**src/rtl/legv8_control_unit_pkg.sv**
```systemverilog
// Shared definitions for the LEGv8 control unit: opcodes, ALU/PC
// select codes, sequencer states and the control word layout.
package legv8_control_unit_pkg;

    localparam int CW_W   = 94;
    localparam int INST_W = 32;

    localparam logic [10:0] OPC_ADD  = 11'h458;
    localparam logic [10:0] OPC_ADDS = 11'h558;
    localparam logic [10:0] OPC_SUB  = 11'h658;
    localparam logic [10:0] OPC_SUBS = 11'h758;
    localparam logic [10:0] OPC_AND  = 11'h450;
    localparam logic [10:0] OPC_ANDS = 11'h750;
    localparam logic [10:0] OPC_ORR  = 11'h550;
    localparam logic [10:0] OPC_EOR  = 11'h650;
    localparam logic [10:0] OPC_LSL  = 11'h69B;
    localparam logic [10:0] OPC_LSR  = 11'h69A;
    localparam logic [10:0] OPC_BR   = 11'h6B0;
    localparam logic [10:0] OPC_STUR = 11'h7C0;
    localparam logic [10:0] OPC_LDUR = 11'h7C2;

    localparam logic [9:0] OPC_ADDI  = 10'h244;
    localparam logic [9:0] OPC_ADDIS = 10'h2C4;
    localparam logic [9:0] OPC_SUBI  = 10'h344;
    localparam logic [9:0] OPC_SUBIS = 10'h3C4;
    localparam logic [9:0] OPC_ANDI  = 10'h248;
    localparam logic [9:0] OPC_ORRI  = 10'h2C8;
    localparam logic [9:0] OPC_EORI  = 10'h348;

    localparam logic [7:0] OPC_CBZ   = 8'hB4;
    localparam logic [7:0] OPC_CBNZ  = 8'hB5;
    localparam logic [7:0] OPC_BCOND = 8'h54;

    localparam logic [5:0] OPC_B  = 6'h05;
    localparam logic [5:0] OPC_BL = 6'h25;

    localparam logic [4:0] FS_AND = 5'b00000;
    localparam logic [4:0] FS_OR  = 5'b00100;
    localparam logic [4:0] FS_ADD = 5'b01000;
    localparam logic [4:0] FS_SUB = 5'b01001;
    localparam logic [4:0] FS_XOR = 5'b01100;
    localparam logic [4:0] FS_LSL = 5'b10000;
    localparam logic [4:0] FS_LSR = 5'b10100;

    localparam logic [1:0] PS_HOLD = 2'b00;
    localparam logic [1:0] PS_PC4  = 2'b01;
    localparam logic [1:0] PS_PCK  = 2'b10;
    localparam logic [1:0] PS_PCA  = 2'b11;

    typedef enum logic [1:0] {
        S_FETCH = 2'd0,
        S_EXEC  = 2'd1,
        S_LOAD2 = 2'd2,
        S_HALT  = 2'd3
    } state_e;

    typedef enum logic [4:0] {
        OP_BAD, OP_ADD, OP_ADDS, OP_SUB, OP_SUBS,
        OP_AND, OP_ANDS, OP_ORR, OP_EOR,
        OP_ADDI, OP_ADDIS, OP_SUBI, OP_SUBIS,
        OP_ANDI, OP_ORRI, OP_EORI,
        OP_LSL, OP_LSR, OP_LDUR, OP_STUR,
        OP_B, OP_BL, OP_BR, OP_CBZ, OP_CBNZ, OP_BCOND
    } op_e;

    typedef struct packed {
        logic [63:0] constant;
        logic        en_pc;
        logic        en_mem;
        logic        en_alu;
        logic        pcsel;
        logic        bsel;
        logic        sl;
        logic        wm;
        logic        wr;
        logic [1:0]  ps;
        logic [4:0]  fs;
        logic [4:0]  sb;
        logic [4:0]  sa;
        logic [4:0]  da;
    } cw_t;

    // Longer opcodes are matched last so they win over shorter prefixes.
    function automatic op_e decode_op(input logic [31:0] ir);
        op_e op;
        op = OP_BAD;
        case (ir[31:26])
            OPC_B:   op = OP_B;
            OPC_BL:  op = OP_BL;
            default: ;
        endcase
        case (ir[31:24])
            OPC_CBZ:   op = OP_CBZ;
            OPC_CBNZ:  op = OP_CBNZ;
            OPC_BCOND: op = OP_BCOND;
            default:   ;
        endcase
        case (ir[31:22])
            OPC_ADDI:  op = OP_ADDI;
            OPC_ADDIS: op = OP_ADDIS;
            OPC_SUBI:  op = OP_SUBI;
            OPC_SUBIS: op = OP_SUBIS;
            OPC_ANDI:  op = OP_ANDI;
            OPC_ORRI:  op = OP_ORRI;
            OPC_EORI:  op = OP_EORI;
            default:   ;
        endcase
        case (ir[31:21])
            OPC_ADD:  op = OP_ADD;
            OPC_ADDS: op = OP_ADDS;
            OPC_SUB:  op = OP_SUB;
            OPC_SUBS: op = OP_SUBS;
            OPC_AND:  op = OP_AND;
            OPC_ANDS: op = OP_ANDS;
            OPC_ORR:  op = OP_ORR;
            OPC_EOR:  op = OP_EOR;
            OPC_LSL:  op = OP_LSL;
            OPC_LSR:  op = OP_LSR;
            OPC_BR:   op = OP_BR;
            OPC_STUR: op = OP_STUR;
            OPC_LDUR: op = OP_LDUR;
            default:  ;
        endcase
        return op;
    endfunction

    function automatic logic [4:0] alu_fs(input op_e op);
        logic [4:0] fs;
        fs = FS_AND;
        case (op)
            OP_ADD, OP_ADDS, OP_ADDI, OP_ADDIS,
            OP_LDUR, OP_STUR:               fs = FS_ADD;
            OP_SUB, OP_SUBS, OP_SUBI,
            OP_SUBIS:                       fs = FS_SUB;
            OP_ORR, OP_ORRI, OP_CBZ,
            OP_CBNZ:                        fs = FS_OR;
            OP_EOR, OP_EORI:                fs = FS_XOR;
            OP_LSL:                         fs = FS_LSL;
            OP_LSR:                         fs = FS_LSR;
            default:                        fs = FS_AND;
        endcase
        return fs;
    endfunction

    function automatic logic sets_flags(input op_e op);
        return op inside {OP_ADDS, OP_SUBS, OP_ANDS,
                          OP_ADDIS, OP_SUBIS};
    endfunction

endpackage

```
**src/rtl/legv8_branch_cond.sv**
```systemverilog
// Evaluates an ARM-style condition code against the registered
// {V,C,N,Z} flags; purely combinational.
module legv8_branch_cond (
    input  logic [3:0] cond,
    input  logic [3:0] flags,
    output logic       taken
);

    logic v, c, n, z;

    assign {v, c, n, z} = flags;

    always_comb begin
        taken = 1'b0;
        unique case (cond)
            4'h0: taken = z;
            4'h1: taken = !z;
            4'h2: taken = c;
            4'h3: taken = !c;
            4'h4: taken = n;
            4'h5: taken = !n;
            4'h6: taken = v;
            4'h7: taken = !v;
            4'h8: taken = c && !z;
            4'h9: taken = !(c && !z);
            4'hA: taken = (n == v);
            4'hB: taken = (n != v);
            4'hC: taken = !z && (n == v);
            4'hD: taken = !(!z && (n == v));
            4'hE, 4'hF: taken = 1'b1;
        endcase
    end

endmodule

```
**src/rtl/legv8_control_unit.sv**
```systemverilog
// Multi-cycle LEGv8 sequencer: latches the instruction, decodes it and
// drives one datapath control word per cycle.
module legv8_control_unit
    import legv8_control_unit_pkg::*;
(
    input  logic              clock,
    input  logic              reset,
    input  logic [INST_W-1:0] instruction,
    input  logic [4:0]        status,
    output logic [CW_W-1:0]   control_word,
    output logic              halted
);

    state_e      state;
    logic [31:0] ir;
    op_e         op;
    cw_t         exe;
    cw_t         cw;
    logic        bcond_taken;
    logic        cb_taken;

    logic [4:0]  rd, rn, rm;
    logic [63:0] imm12, shamt, dofs, br26, br19;

    assign op    = decode_op(ir);
    assign rd    = ir[4:0];
    assign rn    = ir[9:5];
    assign rm    = ir[20:16];
    assign imm12 = {52'd0, ir[21:10]};
    assign shamt = {58'd0, ir[15:10]};
    assign dofs  = {{55{ir[20]}}, ir[20:12]};
    assign br26  = {{36{ir[25]}}, ir[25:0], 2'b00};
    assign br19  = {{43{ir[23]}}, ir[23:5], 2'b00};

    legv8_branch_cond u_bcond (
        .cond  (ir[3:0]),
        .flags (status[4:1]),
        .taken (bcond_taken)
    );

    assign cb_taken = (op == OP_CBZ) ? status[0] : !status[0];

    always_comb begin
        exe    = '0;
        exe.sa = rn;
        exe.da = rd;
        exe.fs = alu_fs(op);
        exe.sl = sets_flags(op);
        unique case (op)
            OP_ADD, OP_ADDS, OP_SUB, OP_SUBS,
            OP_AND, OP_ANDS, OP_ORR, OP_EOR: begin
                exe.sb     = rm;
                exe.en_alu = 1'b1;
                exe.wr     = 1'b1;
                exe.ps     = PS_PC4;
            end
            OP_ADDI, OP_ADDIS, OP_SUBI, OP_SUBIS,
            OP_ANDI, OP_ORRI, OP_EORI: begin
                exe.bsel     = 1'b1;
                exe.constant = imm12;
                exe.en_alu   = 1'b1;
                exe.wr       = 1'b1;
                exe.ps       = PS_PC4;
            end
            OP_LSL, OP_LSR: begin
                exe.bsel     = 1'b1;
                exe.constant = shamt;
                exe.en_alu   = 1'b1;
                exe.wr       = 1'b1;
                exe.ps       = PS_PC4;
            end
            OP_STUR: begin
                exe.sb       = rd;
                exe.bsel     = 1'b1;
                exe.constant = dofs;
                exe.wm       = 1'b1;
                exe.ps       = PS_PC4;
            end
            OP_LDUR: begin
                exe.bsel     = 1'b1;
                exe.constant = dofs;
                exe.ps       = PS_HOLD;
            end
            OP_B: begin
                exe.constant = br26;
                exe.ps       = PS_PCK;
            end
            OP_BL: begin
                exe.constant = br26;
                exe.en_pc    = 1'b1;
                exe.wr       = 1'b1;
                exe.da       = 5'd30;
                exe.ps       = PS_PCK;
            end
            OP_BR: begin
                exe.sa = rd;
                exe.ps = PS_PCA;
            end
            // Offset only appears once the live zero flag says taken.
            OP_CBZ, OP_CBNZ: begin
                exe.sa       = rd;
                exe.bsel     = 1'b1;
                exe.constant = cb_taken ? br19 : 64'd0;
                exe.ps       = cb_taken ? PS_PCK : PS_PC4;
            end
            OP_BCOND: begin
                exe.constant = br19;
                exe.ps       = bcond_taken ? PS_PCK : PS_PC4;
            end
            default: exe = '0;
        endcase
    end

    always_comb begin
        cw = '0;
        unique case (state)
            S_EXEC: cw = exe;
            S_LOAD2: begin
                cw.sa       = exe.sa;
                cw.fs       = exe.fs;
                cw.constant = exe.constant;
                cw.bsel     = exe.bsel;
                cw.en_mem   = 1'b1;
                cw.wr       = 1'b1;
                cw.da       = rd;
                cw.ps       = PS_PC4;
            end
            default: cw = '0;
        endcase
    end

    assign control_word = cw;

    always_ff @(posedge clock or posedge reset) begin
        if (reset) begin
            state  <= S_FETCH;
            ir     <= '0;
            halted <= 1'b0;
        end else begin
            unique case (state)
                S_FETCH: begin
                    ir    <= instruction;
                    state <= S_EXEC;
                end
                S_EXEC: begin
                    if (op == OP_BAD) begin
                        state  <= S_HALT;
                        halted <= 1'b1;
                    end else if (op == OP_LDUR) begin
                        state <= S_LOAD2;
                    end else begin
                        state <= S_FETCH;
                    end
                end
                S_LOAD2: state <= S_FETCH;
                S_HALT:  state <= S_HALT;
            endcase
        end
    end

endmodule

```
**config.mk**
```make
export PLATFORM = ihp-sg13g2
export DESIGN_NAME = legv8_control_unit
export DESIGN_NICKNAME = d
export VERILOG_FILES = /design/src/rtl/legv8_control_unit_pkg.sv /design/src/rtl/legv8_branch_cond.sv /design/src/rtl/legv8_control_unit.sv
export SDC_FILE = /design/constraint.sdc
export NUM_CORES = 1
export LEC_CHECK = 0
export ABC_AREA = 1
export BUFFER_PORTS_ARGS = -buffer_cell sg13g2_buf_2
export CORE_ASPECT_RATIO = 1.4
export CORE_MARGIN = 20
export CORE_UTILIZATION = 38
export DETAILED_ROUTE_END_ITERATION = 10
export SETUP_SLACK_MARGIN = 0.2
export SLEW_MARGIN = 20
export SYNTH_ARGS = -nofsm -noshare
export SYNTH_HDL_FRONTEND = slang
export SYNTH_SLANG_ARGS = --single-unit
```
**constraint.sdc**
```tcl
create_clock -name clock -period 4.84 [get_ports clock]
set_input_delay 0.484 -clock clock [delete_from_list [all_inputs] [get_ports clock]]
set_output_delay 0.484 -clock clock [all_outputs]
set_load 0.05 [all_outputs]
```
======== Word level (Yosys, flattened, before mapping) ========
Memories as Yosys holds them, arrays and structs flattened.
Index checks and enable logic that the tools add are counted.
storage, ports and cells
  bits in registers ....................... 35
  memory bits (read-only) ................. 128
  input port bits ......................... 39
  output and inout bits ................... 95
  logic and storage cells ................. 137
  memories kept ........................... 1
operators by class
  eq/ne operators ......................... 70
  mux-type cells .......................... 33
  reduce and logical (&&, ||, !) cells .... 30
memory list
  name              words  bits a word  rd ports  clocked after memory_dff  wr ports  RTL line                       text
  (name not given)  32     4            1         0                         0         legv8_control_unit_pkg.sv:130  case (op)
operator list
  operator                                                                count
  64-bit one-hot mux with 6 select lines                                  1
  11-bit equality test (second input constant)                            13
  64-bit two-way mux                                                      2
  10-bit equality test (second input constant)                            7
  5-bit one-hot mux with 13 select lines                                  1
  5-bit equality test (second input constant)                             10
  5-bit by 4-bit equality test with 1-bit output (second input constant)  8
  5-bit one-hot mux with 2 select lines                                   4
  18-bit OR reduction                                                     2
  5-bit one-hot mux with 7 select lines                                   1
  4-bit equality test (second input constant)                             8
  25-bit OR reduction                                                     1
  24-bit OR reduction                                                     1
  22-bit OR reduction                                                     1
  5-bit by 3-bit equality test with 1-bit output (second input constant)  4
  10-bit one-hot mux with 2 select lines                                  1
  17-bit OR reduction                                                     1
  4-bit by 3-bit equality test with 1-bit output (second input constant)  4
  8-bit equality test (second input constant)                             2
  8-bit one-hot mux with 2 select lines                                   1
  1-bit one-hot mux with 15 select lines                                  1
  5-bit one-hot mux with 3 select lines                                   1
  13-bit OR reduction                                                     1
  2-bit two-way mux                                                       6
  26 further kinds                                                        51

======== Longest topological paths before layout ========
Gate-level depths: netlist of run 1.
  depth in word-level cells ............... 10
  mapped depth ............................ 16
  mapped depth without buffers ............ 15

======== Cells and area by module ========
A second synthesis of run 1 with hierarchy kept.
second synthesis, totals
  cells, all modules ...................... 586
  area total of the unflattened synthesis .. 6366.7 sq um
modules (own cells, without submodules)
  module              times used  cells an instance  area an instance (sq um)  seq. area each (sq um)
  legv8_control_unit  1           543                5971.2                    1714.6
  legv8_branch_cond   1           43                 395.5                     0.0

======== Worst setup path after synthesis of run 1 ========
OpenSTA, ideal clock, no wires.
  path kind ............................... register -> output
  start ................................... reg ir[30]
  end ..................................... out control_word[58]
  arrival ................................. 1.913 ns
  data required time ...................... 4.356 ns
  path slack .............................. 2.443 ns
  cell stages (with the launch flop) ...... 16
  path buffers ............................ 5
  cell sequence ........................... dfrbpq_1 > buf_8 > inv_8 > nand3_1 > buf_2 > nor3_2 > xnor2_1 > nand2_2 > nand2_1 > buf_4 > inv_2 > o21ai_1 > buf_8 > a21oi_2 > nor2_2 > buf_1
on the way
  cells in the longest elaborated chain, start to end .. 10
  elaborated cells between the ends (all ways) .. 54
  those cells by class .................... eq/ne: 41; mux: 8; reduce/logical: 5
RTL lines
  item                                                                                   RTL line                                            text
  start: declaration                                                                     legv8_control_unit.sv:15                            logic [31:0] ir;
  start signal: assignment                                                               legv8_control_unit.sv:142                           ir <= instruction;
  6-bit equality test or 6-bit by 3-bit equality test with 1-bit output (tied branches)  legv8_control_unit_pkg.sv:87                        case (ir[31:26])
  5-bit one-hot mux with 2 select lines                                                  legv8_control_unit_pkg.sv:87
  5-bit one-hot mux with 3 select lines                                                  legv8_control_unit_pkg.sv:92                        case (ir[31:24])
  5-bit one-hot mux with 7 select lines                                                  legv8_control_unit_pkg.sv:98                        case (ir[31:22])
  5-bit one-hot mux with 13 select lines (*)                                             legv8_control_unit_pkg.sv:108                       case (ir[31:21])
  5-bit equality test                                                                    legv8_control_unit.sv:41, legv8_control_unit.sv:49
  1-bit two-way mux                                                                      legv8_control_unit.sv:41                            assign cb_taken = (op == OP_CBZ) ? status[0] : !status[0];
  64-bit two-way mux                                                                     legv8_control_unit.sv:103                           exe.constant = cb_taken ? br19 : 64'd0;
  64-bit one-hot mux with 6 select lines (*)                                             legv8_control_unit.sv:49                            unique case (op)
  64-bit two-way mux (*)                                                                 legv8_control_unit.sv:116                           unique case (state)
  end: declaration                                                                       legv8_control_unit.sv:10                            output logic [CW_W-1:0] control_word,
Every way passes the cells marked *; elsewhere a longest branch is shown, timed or not.

======== Worst setup path after layout of run 1 ========
  start ................................... reg ir[30]
  end ..................................... out control_word[77]
Same word-level chain as after synthesis.

==> impl_metrics.tcl, run 1 <==
set metrics [dict create \
    p_switching_w 0.000713 \
    place.detailed.instances 680 \
    worstPathBufferInverterCount 6 \
    run_status "complete, no violations" \
    grt-ovfl-total 0 \
    boundaryPins 134 \
    drt_pre_antenna_iters 5 \
    cts_tree "built" \
    grt_pass1_vias 4119 \
    post_synth_inst_count 577 \
    unrepaired_setup_endpoints_after_global_routing "false" \
    synth.top_cells.by_count "sg13g2_nand2_1, sg13g2_nor2_1, sg13g2_buf_1, sg13g2_o21ai_1" \
    worstHoldStart "halted$_DFFE_PP0P_" \
    detail_route.wl_per_cell_microns 26.7 \
    critPathLaunch "ir[30]$_DFFE_PP0P_" \
    floorplan.core_area_sq_um 16000 \
    sw_frac_of_total_pct 43.3 \
    dp_hpwl_mm 15.9 \
    pins_over_their_fanout_limit 0 \
    setup_viol 0 \
    slowest_delay_ns 0.45 \
    initial_utilization_pct 39.6 \
    seq_power_share_pct 42.9 \
    synth.distinct_cells 29 \
    synth_top_cell_area_share_pct 27.1 \
    worst_skew_pair.late_latency_ns 0.17 \
    synth_top_flop_cell "sg13g2_dfrbpq_1" \
    worst_path_most_repeated_cell "sg13g2_buf_1" \
    timing.critical_path.to_type "output port" \
    regToRegStartpoint "ir[31]$_DFFE_PP0P_" \
    grt_pass1_wl_mm 27.9 \
    slew-limit-headroom_pct 77.1 \
    antenna_cells_inserted 0 \
    routed_length_on_metal2_mm 9.73 \
    post-route-min-period_ns 3.11 \
    netlist_area_sq_um 6330 \
    synth.avg_cell_area_sq_um 11.0 \
    worst_slew_pin_tran_ns 0.573 \
    metal4RoutedLength_microns 843 \
    num-nets-final 730 \
    post_route_cells_drive_above_1_share_pct 26.9 \
    synth_sequential_area_ratio_pct 27.1 \
    cts.repair_timing.setup_buffer_count 0 \
    holdCritPathClass "reg2reg" \
    share_comb_of_total_power_pct 43.5 \
    cts_root_buffer "sg13g2_buf_8" \
    crit_path_top_delay_cell "sg13g2_o21ai_1" \
    layout_worst_path_cycle_share_pct 64.2 \
    p_per_area_nw_per_um2 222 \
    post_synth_main_area_contributors "sg13g2_dfrbpq_1, sg13g2_nand2_1, sg13g2_nor2_1" \
    pre_cts_ws_ns 1.95 \
    post_cts.resized_instances 0 \
    tap-cell-count 0 \
    grt_max_degree 9 \
    ir_worst_vdd_uv 3790 \
    place_congestion 0.573 \
    area_growth_syn_to_layout_pct 17.3 \
    cts.hold.buffers_added 0 \
    metal3_length_mm 7.94 \
    fill_cells 1051 \
    io_buf_count 131 \
    cell_internal_pwr_w 0.000933 \
    cts_max_path_buffers 2 \
    route.antenna.remaining_nets 0 \
    fin_worst_skew_ns 0.00325 \
    rows 39 \
    worst-setup-path-type "reg2out" \
    finalInstanceArea_sq_um 7430 \
    timing.critical_path.max_delay_family "buffers and inverters" \
    post-route-drc-count 0 \
    finalHoldViolCount 0 \
    finalSetupTns_ns 0 \
    cts.sinks 35 \
    layout.cells.non_filler 694 \
    cts_buffers 9 \
    postSynthRegisterBits 35 \
    routed_wirelength_mm 18.5 \
    die_area_sq_um 28700 \
    critical_path.startpoint_type "flop" \
    postLayoutSetupSlackWorst_ns 1.73 \
    timing_max_transition_violations_final 0 \
    yosysWarningCount 1 \
    crit_path_max_fanout 8 \
    routed_via_density 6.05 \
    grt_usage_pct 8.81 \
    worst-endpoint-arrival_ns 2.62 \
    crit_chain "inv_8, nand3_1, nor3_2, xnor2_1, nand2_2, nand2_1, inv_2, o21ai_1, a21oi_2, nor2_2, buf_1, buf_1, buf_1, buf_2" \
    antenna_found_initial 0 \
    num_vias 4200 \
    chipWidth_microns 149 \
    clkTransAtPathRegs_ns 0.03 \
    die_boundary_height_microns 193 \
    power.static_leakage_nw 566 \
    synthMostInstantiatedCell "sg13g2_nand2_1" \
    drt_first_iter_violations 257 \
    maxClockFrequency_mhz 322 \
    placed_instance_area_sq_um 7190 \
    clock_group_share_of_total_power_pct 13.6 \
    worst_hold_slack_ns 0.282 \
    max_cap_violations 0 \
    htree_num_levels 3 \
    synthDominantAreaCellType "sg13g2_dfrbpq_1" \
    crit_required_ns 4.36 \
]
## final cells by class
| type | instances | area [sq um] | share of cell area (%) |
|---|---|---|---|
| multi-input cells | 423 | 3680 | 49.5 |
| flip-flops and latches | 35 | 1710 | 23.1 |
| repair buffers | 165 | 1440 | 19.3 |
| inverters | 55 | 347 | 4.67 |
| clock buffers | 9 | 212 | 2.86 |
| clock inverters | 5 | 27.2 | 0.366 |
| tie cells | 2 | 14.5 | 0.195 |
## stage by stage
step	power (W)	utilization [%]
3_5_place_dp	0.00142	44.9
4_1_cts	0.00165	46.4
5_1_grt	0.00176	46.4
2_1_floorplan	0.00124	-
6_report	0.00165	46.4
3_3_place_gp	0.00141	44.9
## layer usage
metal / global-route usage, % / vias to the layer above / part of all wire, %
Metal2: 23.5 / 1963 / 53
Metal1: - / 2084 / -
Metal5: 0 / - / 0.049
Metal4: 0 / 4 / 4.5
Metal3: 13.0 / 149 / 43
## path summary, 6_finish.rpt
kind / to / slack, ns / depth (start not counted)
max: control_word[77] / 1.73 / 14
min: halted$_DFFE_PP0P_ / 0.28 / 1
max reg2reg: halted$_DFFE_PP0P_ / 3.25 / 11
min reg2reg: halted$_DFFE_PP0P_ / 0.28 / 1
max in group asynchronous: ir[2]$_DFFE_PP0P_ / 3.54 / 5
min in group asynchronous: ir[25]$_DFFE_PP0P_ / 0.62 / 2
## state kept, by name, indices dropped and copies added (netlist names)
signal and flops:
halted 1, ir 32, state 2
## placed cells by master, fill, tap and decap left out, types with 9 or more instances in the layout
cell               n
sg13g2_nand2_1   129
sg13g2_inv_1      46
sg13g2_buf_8       9
sg13g2_nor2_2     16
sg13g2_buf_1      34
sg13g2_dfrbpq_1   35
sg13g2_buf_2     131
sg13g2_a21oi_1    41
sg13g2_inv_2      10
sg13g2_nand3_1    39
sg13g2_nor3_1     14
sg13g2_o21ai_1    50
sg13g2_nor2_1     86
## power groups by stage
| stage | Combinational (W) | Sequential [W] | Clock (W) |
|---|---|---|---|
| 2_1_floorplan | 0.000603 | 0.000642 | 0 |
| 3_3_place_gp | 0.000706 | 0.000705 | 0 |
| 3_5_place_dp | 0.000713 | 0.000708 | 0 |
| 4_1_cts | 0.000716 | 0.000705 | 0.000228 |
| 5_1_grt | 0.000793 | 0.000723 | 0.000241 |
| 6_report | 0.000717 | 0.000706 | 0.000224 |
## cell families (layout without fill, tap and decap cells)
logic type / after synthesis / after routing / share of synthesized area [%]
xor gates and xnor gates: 3 / 3 / 0.688
other: 1 / 2 / 0.115
AOI/OAI and AO/OA: 107 / 107 / 16.6
buffers and inverters: 118 / 234 / 14.8
muxes: 6 / 6 / 1.72
and+or+nand+nor: 307 / 307 / 39.0
DFF: 35 / 35 / 27.1
No activity file was read; power rests on OpenSTA's default activity.
==> inputs of run 2 (changes only) <==
clock period = 3.2 ns   (was 4.84 ns; I/O delays follow)
==> run 2 against run 1 <==
- combinational power rose by 52%
- final cell count increased by 0.14%
- utilization about the same
- clock skew barely moved
- sequential share of layout area barely moved
- sequential cell count unchanged
- sequential power grew 52%
- critical path depth stayed put
- clock power grew 50%
- largest power group unchanged
==> impl_metrics.tcl, run 2 (synthesized netlist as in run 1, its figures left out) <==
set metrics [dict create \
    run_status "complete, no violations" \
    finalSetupTns_ns 0 \
    critical_path.startpoint_type "flop" \
    cts_root_buffer "sg13g2_buf_8" \
    crit_chain "inv_8, nand3_1, nor3_2, xnor2_1, nand2_2, nand2_1, inv_2, o21ai_1, a21oi_2, nor2_2, buf_1, buf_1, buf_1, buf_2" \
    worstPathBufferInverterCount 6 \
    power.static_leakage_nw 568 \
    slew-limit-headroom_pct 86.6 \
    worst_hold_slack_ns 0.284 \
    holdCritPathClass "reg2reg" \
    clock_group_share_of_total_power_pct 13.5 \
    grt_pass1_wl_mm 27.8 \
    fill_cells 1047 \
    largest_register_ff_count 32 \
    metal3_length_mm 7.93 \
    ir_worst_vdd_uv 4170 \
    grt-ovfl-total 0 \
    place_congestion 0.582 \
    post_route_cells_drive_above_1_share_pct 26.9 \
    worst-setup-path-type "reg2out" \
    crit_required_ns 2.88 \
    chipWidth_microns 149 \
    metal4RoutedLength_mm 1.04 \
    grt_max_degree 9 \
    grt_usage_pct 8.61 \
    timing_max_transition_violations_final 0 \
    num-nets-final 731 \
    cts.sinks 35 \
    route.antenna.remaining_nets 0 \
    grt_pass1_vias 4157 \
    finalInstanceArea_sq_um 7430 \
    placed_instance_area_sq_um 7190 \
    boundaryPins 134 \
    floorplan.core_area_sq_um 16000 \
    area_growth_syn_to_layout_pct 17.4 \
    layout.cells.non_filler 695 \
    cts_buffers 9 \
    post-route-drc-count 0 \
    worst_path_most_repeated_cell "sg13g2_buf_1" \
    p_switching_w 0.00109 \
    dp_hpwl_mm 15.8 \
    htree_num_levels 3 \
    crit_path_max_fanout 8 \
    timing.critical_path.to_type "output port" \
    cts.repair_timing.setup_buffer_count 0 \
    setup_viol 0 \
    timing.critical_path.max_delay_family "simple AND/OR/NAND/NOR gates" \
    area.sequential_sq_um 1710 \
    worst_slew_pin_tran_ns 0.336 \
    drt_first_iter_violations 261 \
    place.detailed.instances 681 \
    routed_wirelength_mm 18.4 \
    post-route-min-period_ns 2.56 \
    unrepaired_setup_endpoints_after_global_routing "false" \
    routed_via_density 5.92 \
    sw_frac_of_total_pct 43.5 \
    mostFrequentLayoutCell "sg13g2_buf_2" \
    p_per_area_nw_per_um2 337 \
    maxClockFrequency_mhz 391 \
    die_area_sq_um 28700 \
    worst_skew_pair.late_latency_ns 0.17 \
    num_vias 4114 \
    rows 39 \
    slowest_delay_ns 0.28 \
    antenna_found_initial 0 \
    routed_length_on_metal2_mm 9.41 \
    detail_route.wl_per_cell_microns 26.5 \
    share_comb_of_total_power_pct 43.6 \
    total_power_w 0.00250 \
    drt_pre_antenna_iters 4 \
    clkTransAtPathRegs_ns 0.03 \
    die_boundary_height_microns 193 \
    finalHoldViolCount 0 \
    cts_tree "built" \
    pins_over_their_fanout_limit 0 \
    seq_power_share_pct 42.9 \
    reg.largest.list "ir: 32 flops, state: 2 flops, halted: 1 flops" \
    cts_max_path_buffers 2 \
    cell_internal_pwr_w 0.00141 \
    area_of_combinational_cells_with_multiple_inputs_sq_um 3680 \
    most-common-layout-cells "sg13g2_buf_2, sg13g2_nand2_1, sg13g2_nor2_1" \
    initial_utilization_pct 39.6 \
    tap-cell-count 0 \
    top_register "ir" \
    worst-endpoint-arrival_ns 2.24 \
    antenna_cells_inserted 0 \
    fin_worst_skew_ns 0.00301 \
    io_buf_count 131 \
    cts.hold.buffers_added 0 \
    crit_path_top_delay_cell "sg13g2_dfrbpq_1" \
    layout_worst_path_cycle_share_pct 80.0 \
    max_cap_violations 0 \
    post_cts.resized_instances 0 \
]
-- run 2: metrics by stage --
stage	setup WS [ns]	util, %
CTS	0.658	46.5
floorplan	0.967	-
global route	0.438	46.5
finish	0.641	46.5
global placement	1.01	45.0
detailed placement	0.864	45.0
-- run 2: worst reg2reg max path, delay by kind of cell, from the launching register on --
family / cells / stage delay, ns
simple gates: 10 / 1.14
flops: 1 / 0.27
buf+inv: 1 / 0.10
-- run 2: cell type report --
cell class / count / share of cell area (%)
Clock buffer: 9 / 2.86
Clock inverter: 5 / 0.366
Inverter: 55 / 4.66
Multi-Input combinational cell: 423 / 49.5
Sequential cell: 35 / 23.1
Tie cell: 2 / 0.195
Timing Repair Buffer: 166 / 19.4
-- run 2: worst paths after layout --
kind	from	to	slack, ns	cells after the start
setup reg to reg	ir[24]$_DFFE_PP0P_	halted$_DFFE_PP0P_	1.58	11
hold / removal	halted$_DFFE_PP0P_	halted$_DFFE_PP0P_	0.28	1
max in group asynchronous	reset	state[1]$_DFF_PP0_	2.21	4
min in group asynchronous	reset	ir[22]$_DFFE_PP0P_	0.56	2
setup / recovery	ir[30]$_DFFE_PP0P_	control_word[77]	0.64	14
hold reg to reg	halted$_DFFE_PP0P_	halted$_DFFE_PP0P_	0.28	1
-- run 2: power groups by stage --
stage	clock, W	sequential, W	combinational [W]
floorplan	0	0.000970	0.000911
global placement	0	0.00107	0.00107
detailed placement	0	0.00108	0.00108
CTS	0.000339	0.00107	0.00109
global route	0.000358	0.00110	0.00120
finish	0.000337	0.00107	0.00109
-- run 2: routing by layer --
metal / up-vias / GRT usage (%) / part of all wire (%)
Metal1: 2086 / - / -
Metal2: 1886 / 22.7 / 51
Metal3: 142 / 12.9 / 43
Metal4: 0 / 0 / 5.7
Metal5: - / 0 / 0
==> inputs of run 3 (changes only) <==
clock period = 2.5 ns   (was 3.2 ns; I/O delays follow)
==> run 3 against run 2 <==
- combinational power grew 35%
- setup slack lost 0.30 ns
- final area grew 3.7%
- non-clock buffer count grew 18
- die area is the same
- wire length grew 3.3%
==> impl_metrics.tcl, run 3 (synthesized netlist as in run 1, its figures left out) <==
set metrics [dict create \
    drt_pre_antenna_iters 4 \
    p_per_area_nw_per_um2 426 \
    area_of_combinational_cells_with_multiple_inputs_sq_um 3710 \
    die_area_sq_um 28700 \
    cts_buffers 9 \
    slew-limit-headroom_pct 80.3 \
    cts.sinks 35 \
    worstHoldStart "instruction[27]" \
    hold_end "ir[27]$_DFFE_PP0P_" \
    place.detailed.instances 681 \
    worst-r2r-setup-slack_ns 0.86 \
    grt_pass1_wl_mm 28.3 \
    ir_worst_vdd_uv 5870 \
    max_cap_violations 0 \
    maxClockFrequency_mhz 463 \
    worst_hold_slack_ns 0.241 \
    final_core_utilization_pct 48.2 \
    initial_utilization_pct 39.6 \
    holdPathStages 3 \
    post-route-min-period_ns 2.16 \
    cts.hold.buffers_added 0 \
    most-common-layout-cells "sg13g2_nand2_1, sg13g2_buf_2, sg13g2_nor2_1" \
    routed_wirelength_mm 19.0 \
    drt_first_iter_violations 287 \
    grt_pass1_vias 4163 \
    die_boundary_height_microns 193 \
    fin_worst_skew_ns 0.00474 \
    floorplan.core_area_sq_um 16000 \
    holdCritPathClass "in2reg" \
    antenna_found_initial 0 \
    chipWidth_microns 149 \
    grt_max_degree 9 \
    worst_slew_pin_tran_ns 0.494 \
    layout.cells.non_filler 713 \
    clkTransAtPathRegs_ns 0.03 \
    num-nets-final 749 \
    num_vias 4223 \
    layout_worst_path_cycle_share_pct 86.3 \
    unrepaired_setup_endpoints_after_global_routing "true" \
    route.antenna.remaining_nets 0 \
    finalSetupTns_ns 0 \
    reg2reg_depth 11 \
    area.sequential_sq_um 1730 \
    detail_route.wl_per_cell_microns 26.6 \
    worst_skew_pair.late_latency_ns 0.17 \
    worst-endpoint-arrival_ns 1.91 \
    reg.largest.list "ir: 32 flops, state: 2 flops, halted: 1 flops" \
    run_status "complete, no violations" \
    mostFrequentLayoutCell "sg13g2_nand2_1" \
    cts_tree "built" \
    htree_num_levels 3 \
    power.static_leakage_nw 548 \
    regToRegStartpoint "ir[23]$_DFFE_PP0P_" \
    place_congestion 0.575 \
    routed_via_density 5.92 \
    crit_path_max_fanout 7 \
    setup_viol 0 \
    crit_required_ns 2.25 \
    crit-reg2reg-capture "halted$_DFFE_PP0P_" \
    finalHoldViolCount 0 \
    area_growth_syn_to_layout_pct 21.7 \
    fill_cells 1061 \
    top_register "ir" \
    timing.critical_path.to_type "output port" \
    grt-ovfl-total 0 \
    io_buf_count 131 \
    grt_usage_pct 8.85 \
    cts_max_path_buffers 2 \
    rows 39 \
    largest_register_ff_count 32 \
    boundaryPins 134 \
    worst-setup-path-type "reg2out" \
    cts_root_buffer "sg13g2_buf_8" \
    critical_path.startpoint_type "flop" \
    pins_over_their_fanout_limit 0 \
    dp_hpwl_mm 15.8 \
    tap-cell-count 0 \
    antenna_cells_inserted 0 \
    timing_max_transition_violations_final 0 \
    post-route-drc-count 0 \
    post_route_cells_drive_above_1_share_pct 29.0 \
]
## run 3: worst max path at each step
| stage | end | start | cells after the start | slack, ns |
|---|---|---|---|---|
| floorplan | control_word[58] | ir[30]$_DFFE_PP0P_ | 15 | 0.34 |
| global placement | control_word[59] | ir[30]$_DFFE_PP0P_ | 14 | 0.37 |
| detailed placement | control_word[86] | ir[30]$_DFFE_PP0P_ | 14 | 0.25 |
| CTS | control_word[86] | ir[31]$_DFFE_PP0P_ | 16 | 0.22 |
| global route | control_word[20] | ir[28]$_DFFE_PP0P_ | 18 | 0.19 |
| finish | control_word[20] | ir[28]$_DFFE_PP0P_ | 18 | 0.34 |
## run 3: routing by layer
layer	wire (microns)	track usage (%)
Metal5	0	0
Metal4	1040	0.113
Metal3	8020	13.1
Metal2	9920	23.4
## run 3: timing repair
item                                    4_1_cts  5_1_grt
setup buffers                                13        5
gates resized for setup                      10       20
endpoints found under the setup margin       24       34
pin swaps                                     2        7
## run 3: worst max-delay path, cell delays in order, from the launching register on
cell and delay, ns:
sg13g2_dfrbpq_2 0.22, sg13g2_inv_2 0.06, sg13g2_nor2_1 0.08, sg13g2_nand2_2 0.08, sg13g2_nor3_2 0.11, sg13g2_xnor2_1 0.16, sg13g2_buf_1 0.11, sg13g2_buf_1 0.07
sg13g2_buf_1 0.06, sg13g2_buf_1 0.06, sg13g2_buf_1 0.07, sg13g2_buf_1 0.08, sg13g2_buf_1 0.07, sg13g2_buf_1 0.06, sg13g2_buf_1 0.07, sg13g2_a21oi_1 0.07
sg13g2_nor3_2 0.10, sg13g2_a21oi_2 0.09, sg13g2_buf_4 0.12
## run 3: where the power goes
group	switching, W	internal (W)
logic	0.00101	0.000456
clock network	0.000163	0.000270
registers	0.000246	0.00113
total	0.00142	0.00186
## run 3: layout make-up
cell class | count | share of cell area, %
Clock buffer | 9 | 2.75
Multi-Input combinational cell | 423 | 48.2
Inverter | 55 | 4.52
Clock inverter | 5 | 0.353
Timing Repair Buffer | 184 | 21.6
Tie cell | 2 | 0.188
Sequential cell | 35 | 22.4
## run 3: metrics by stage
stage | setup slack (ns) | total power (W) | instance area [sq um]
floorplan | 0.337 | 0.00241 | 6340
global placement | 0.367 | 0.00274 | 7190
detailed placement | 0.249 | 0.00276 | 7190
CTS | 0.223 | 0.00322 | 7580
global route | 0.190 | 0.00348 | 7710
finish | 0.342 | 0.00328 | 7710
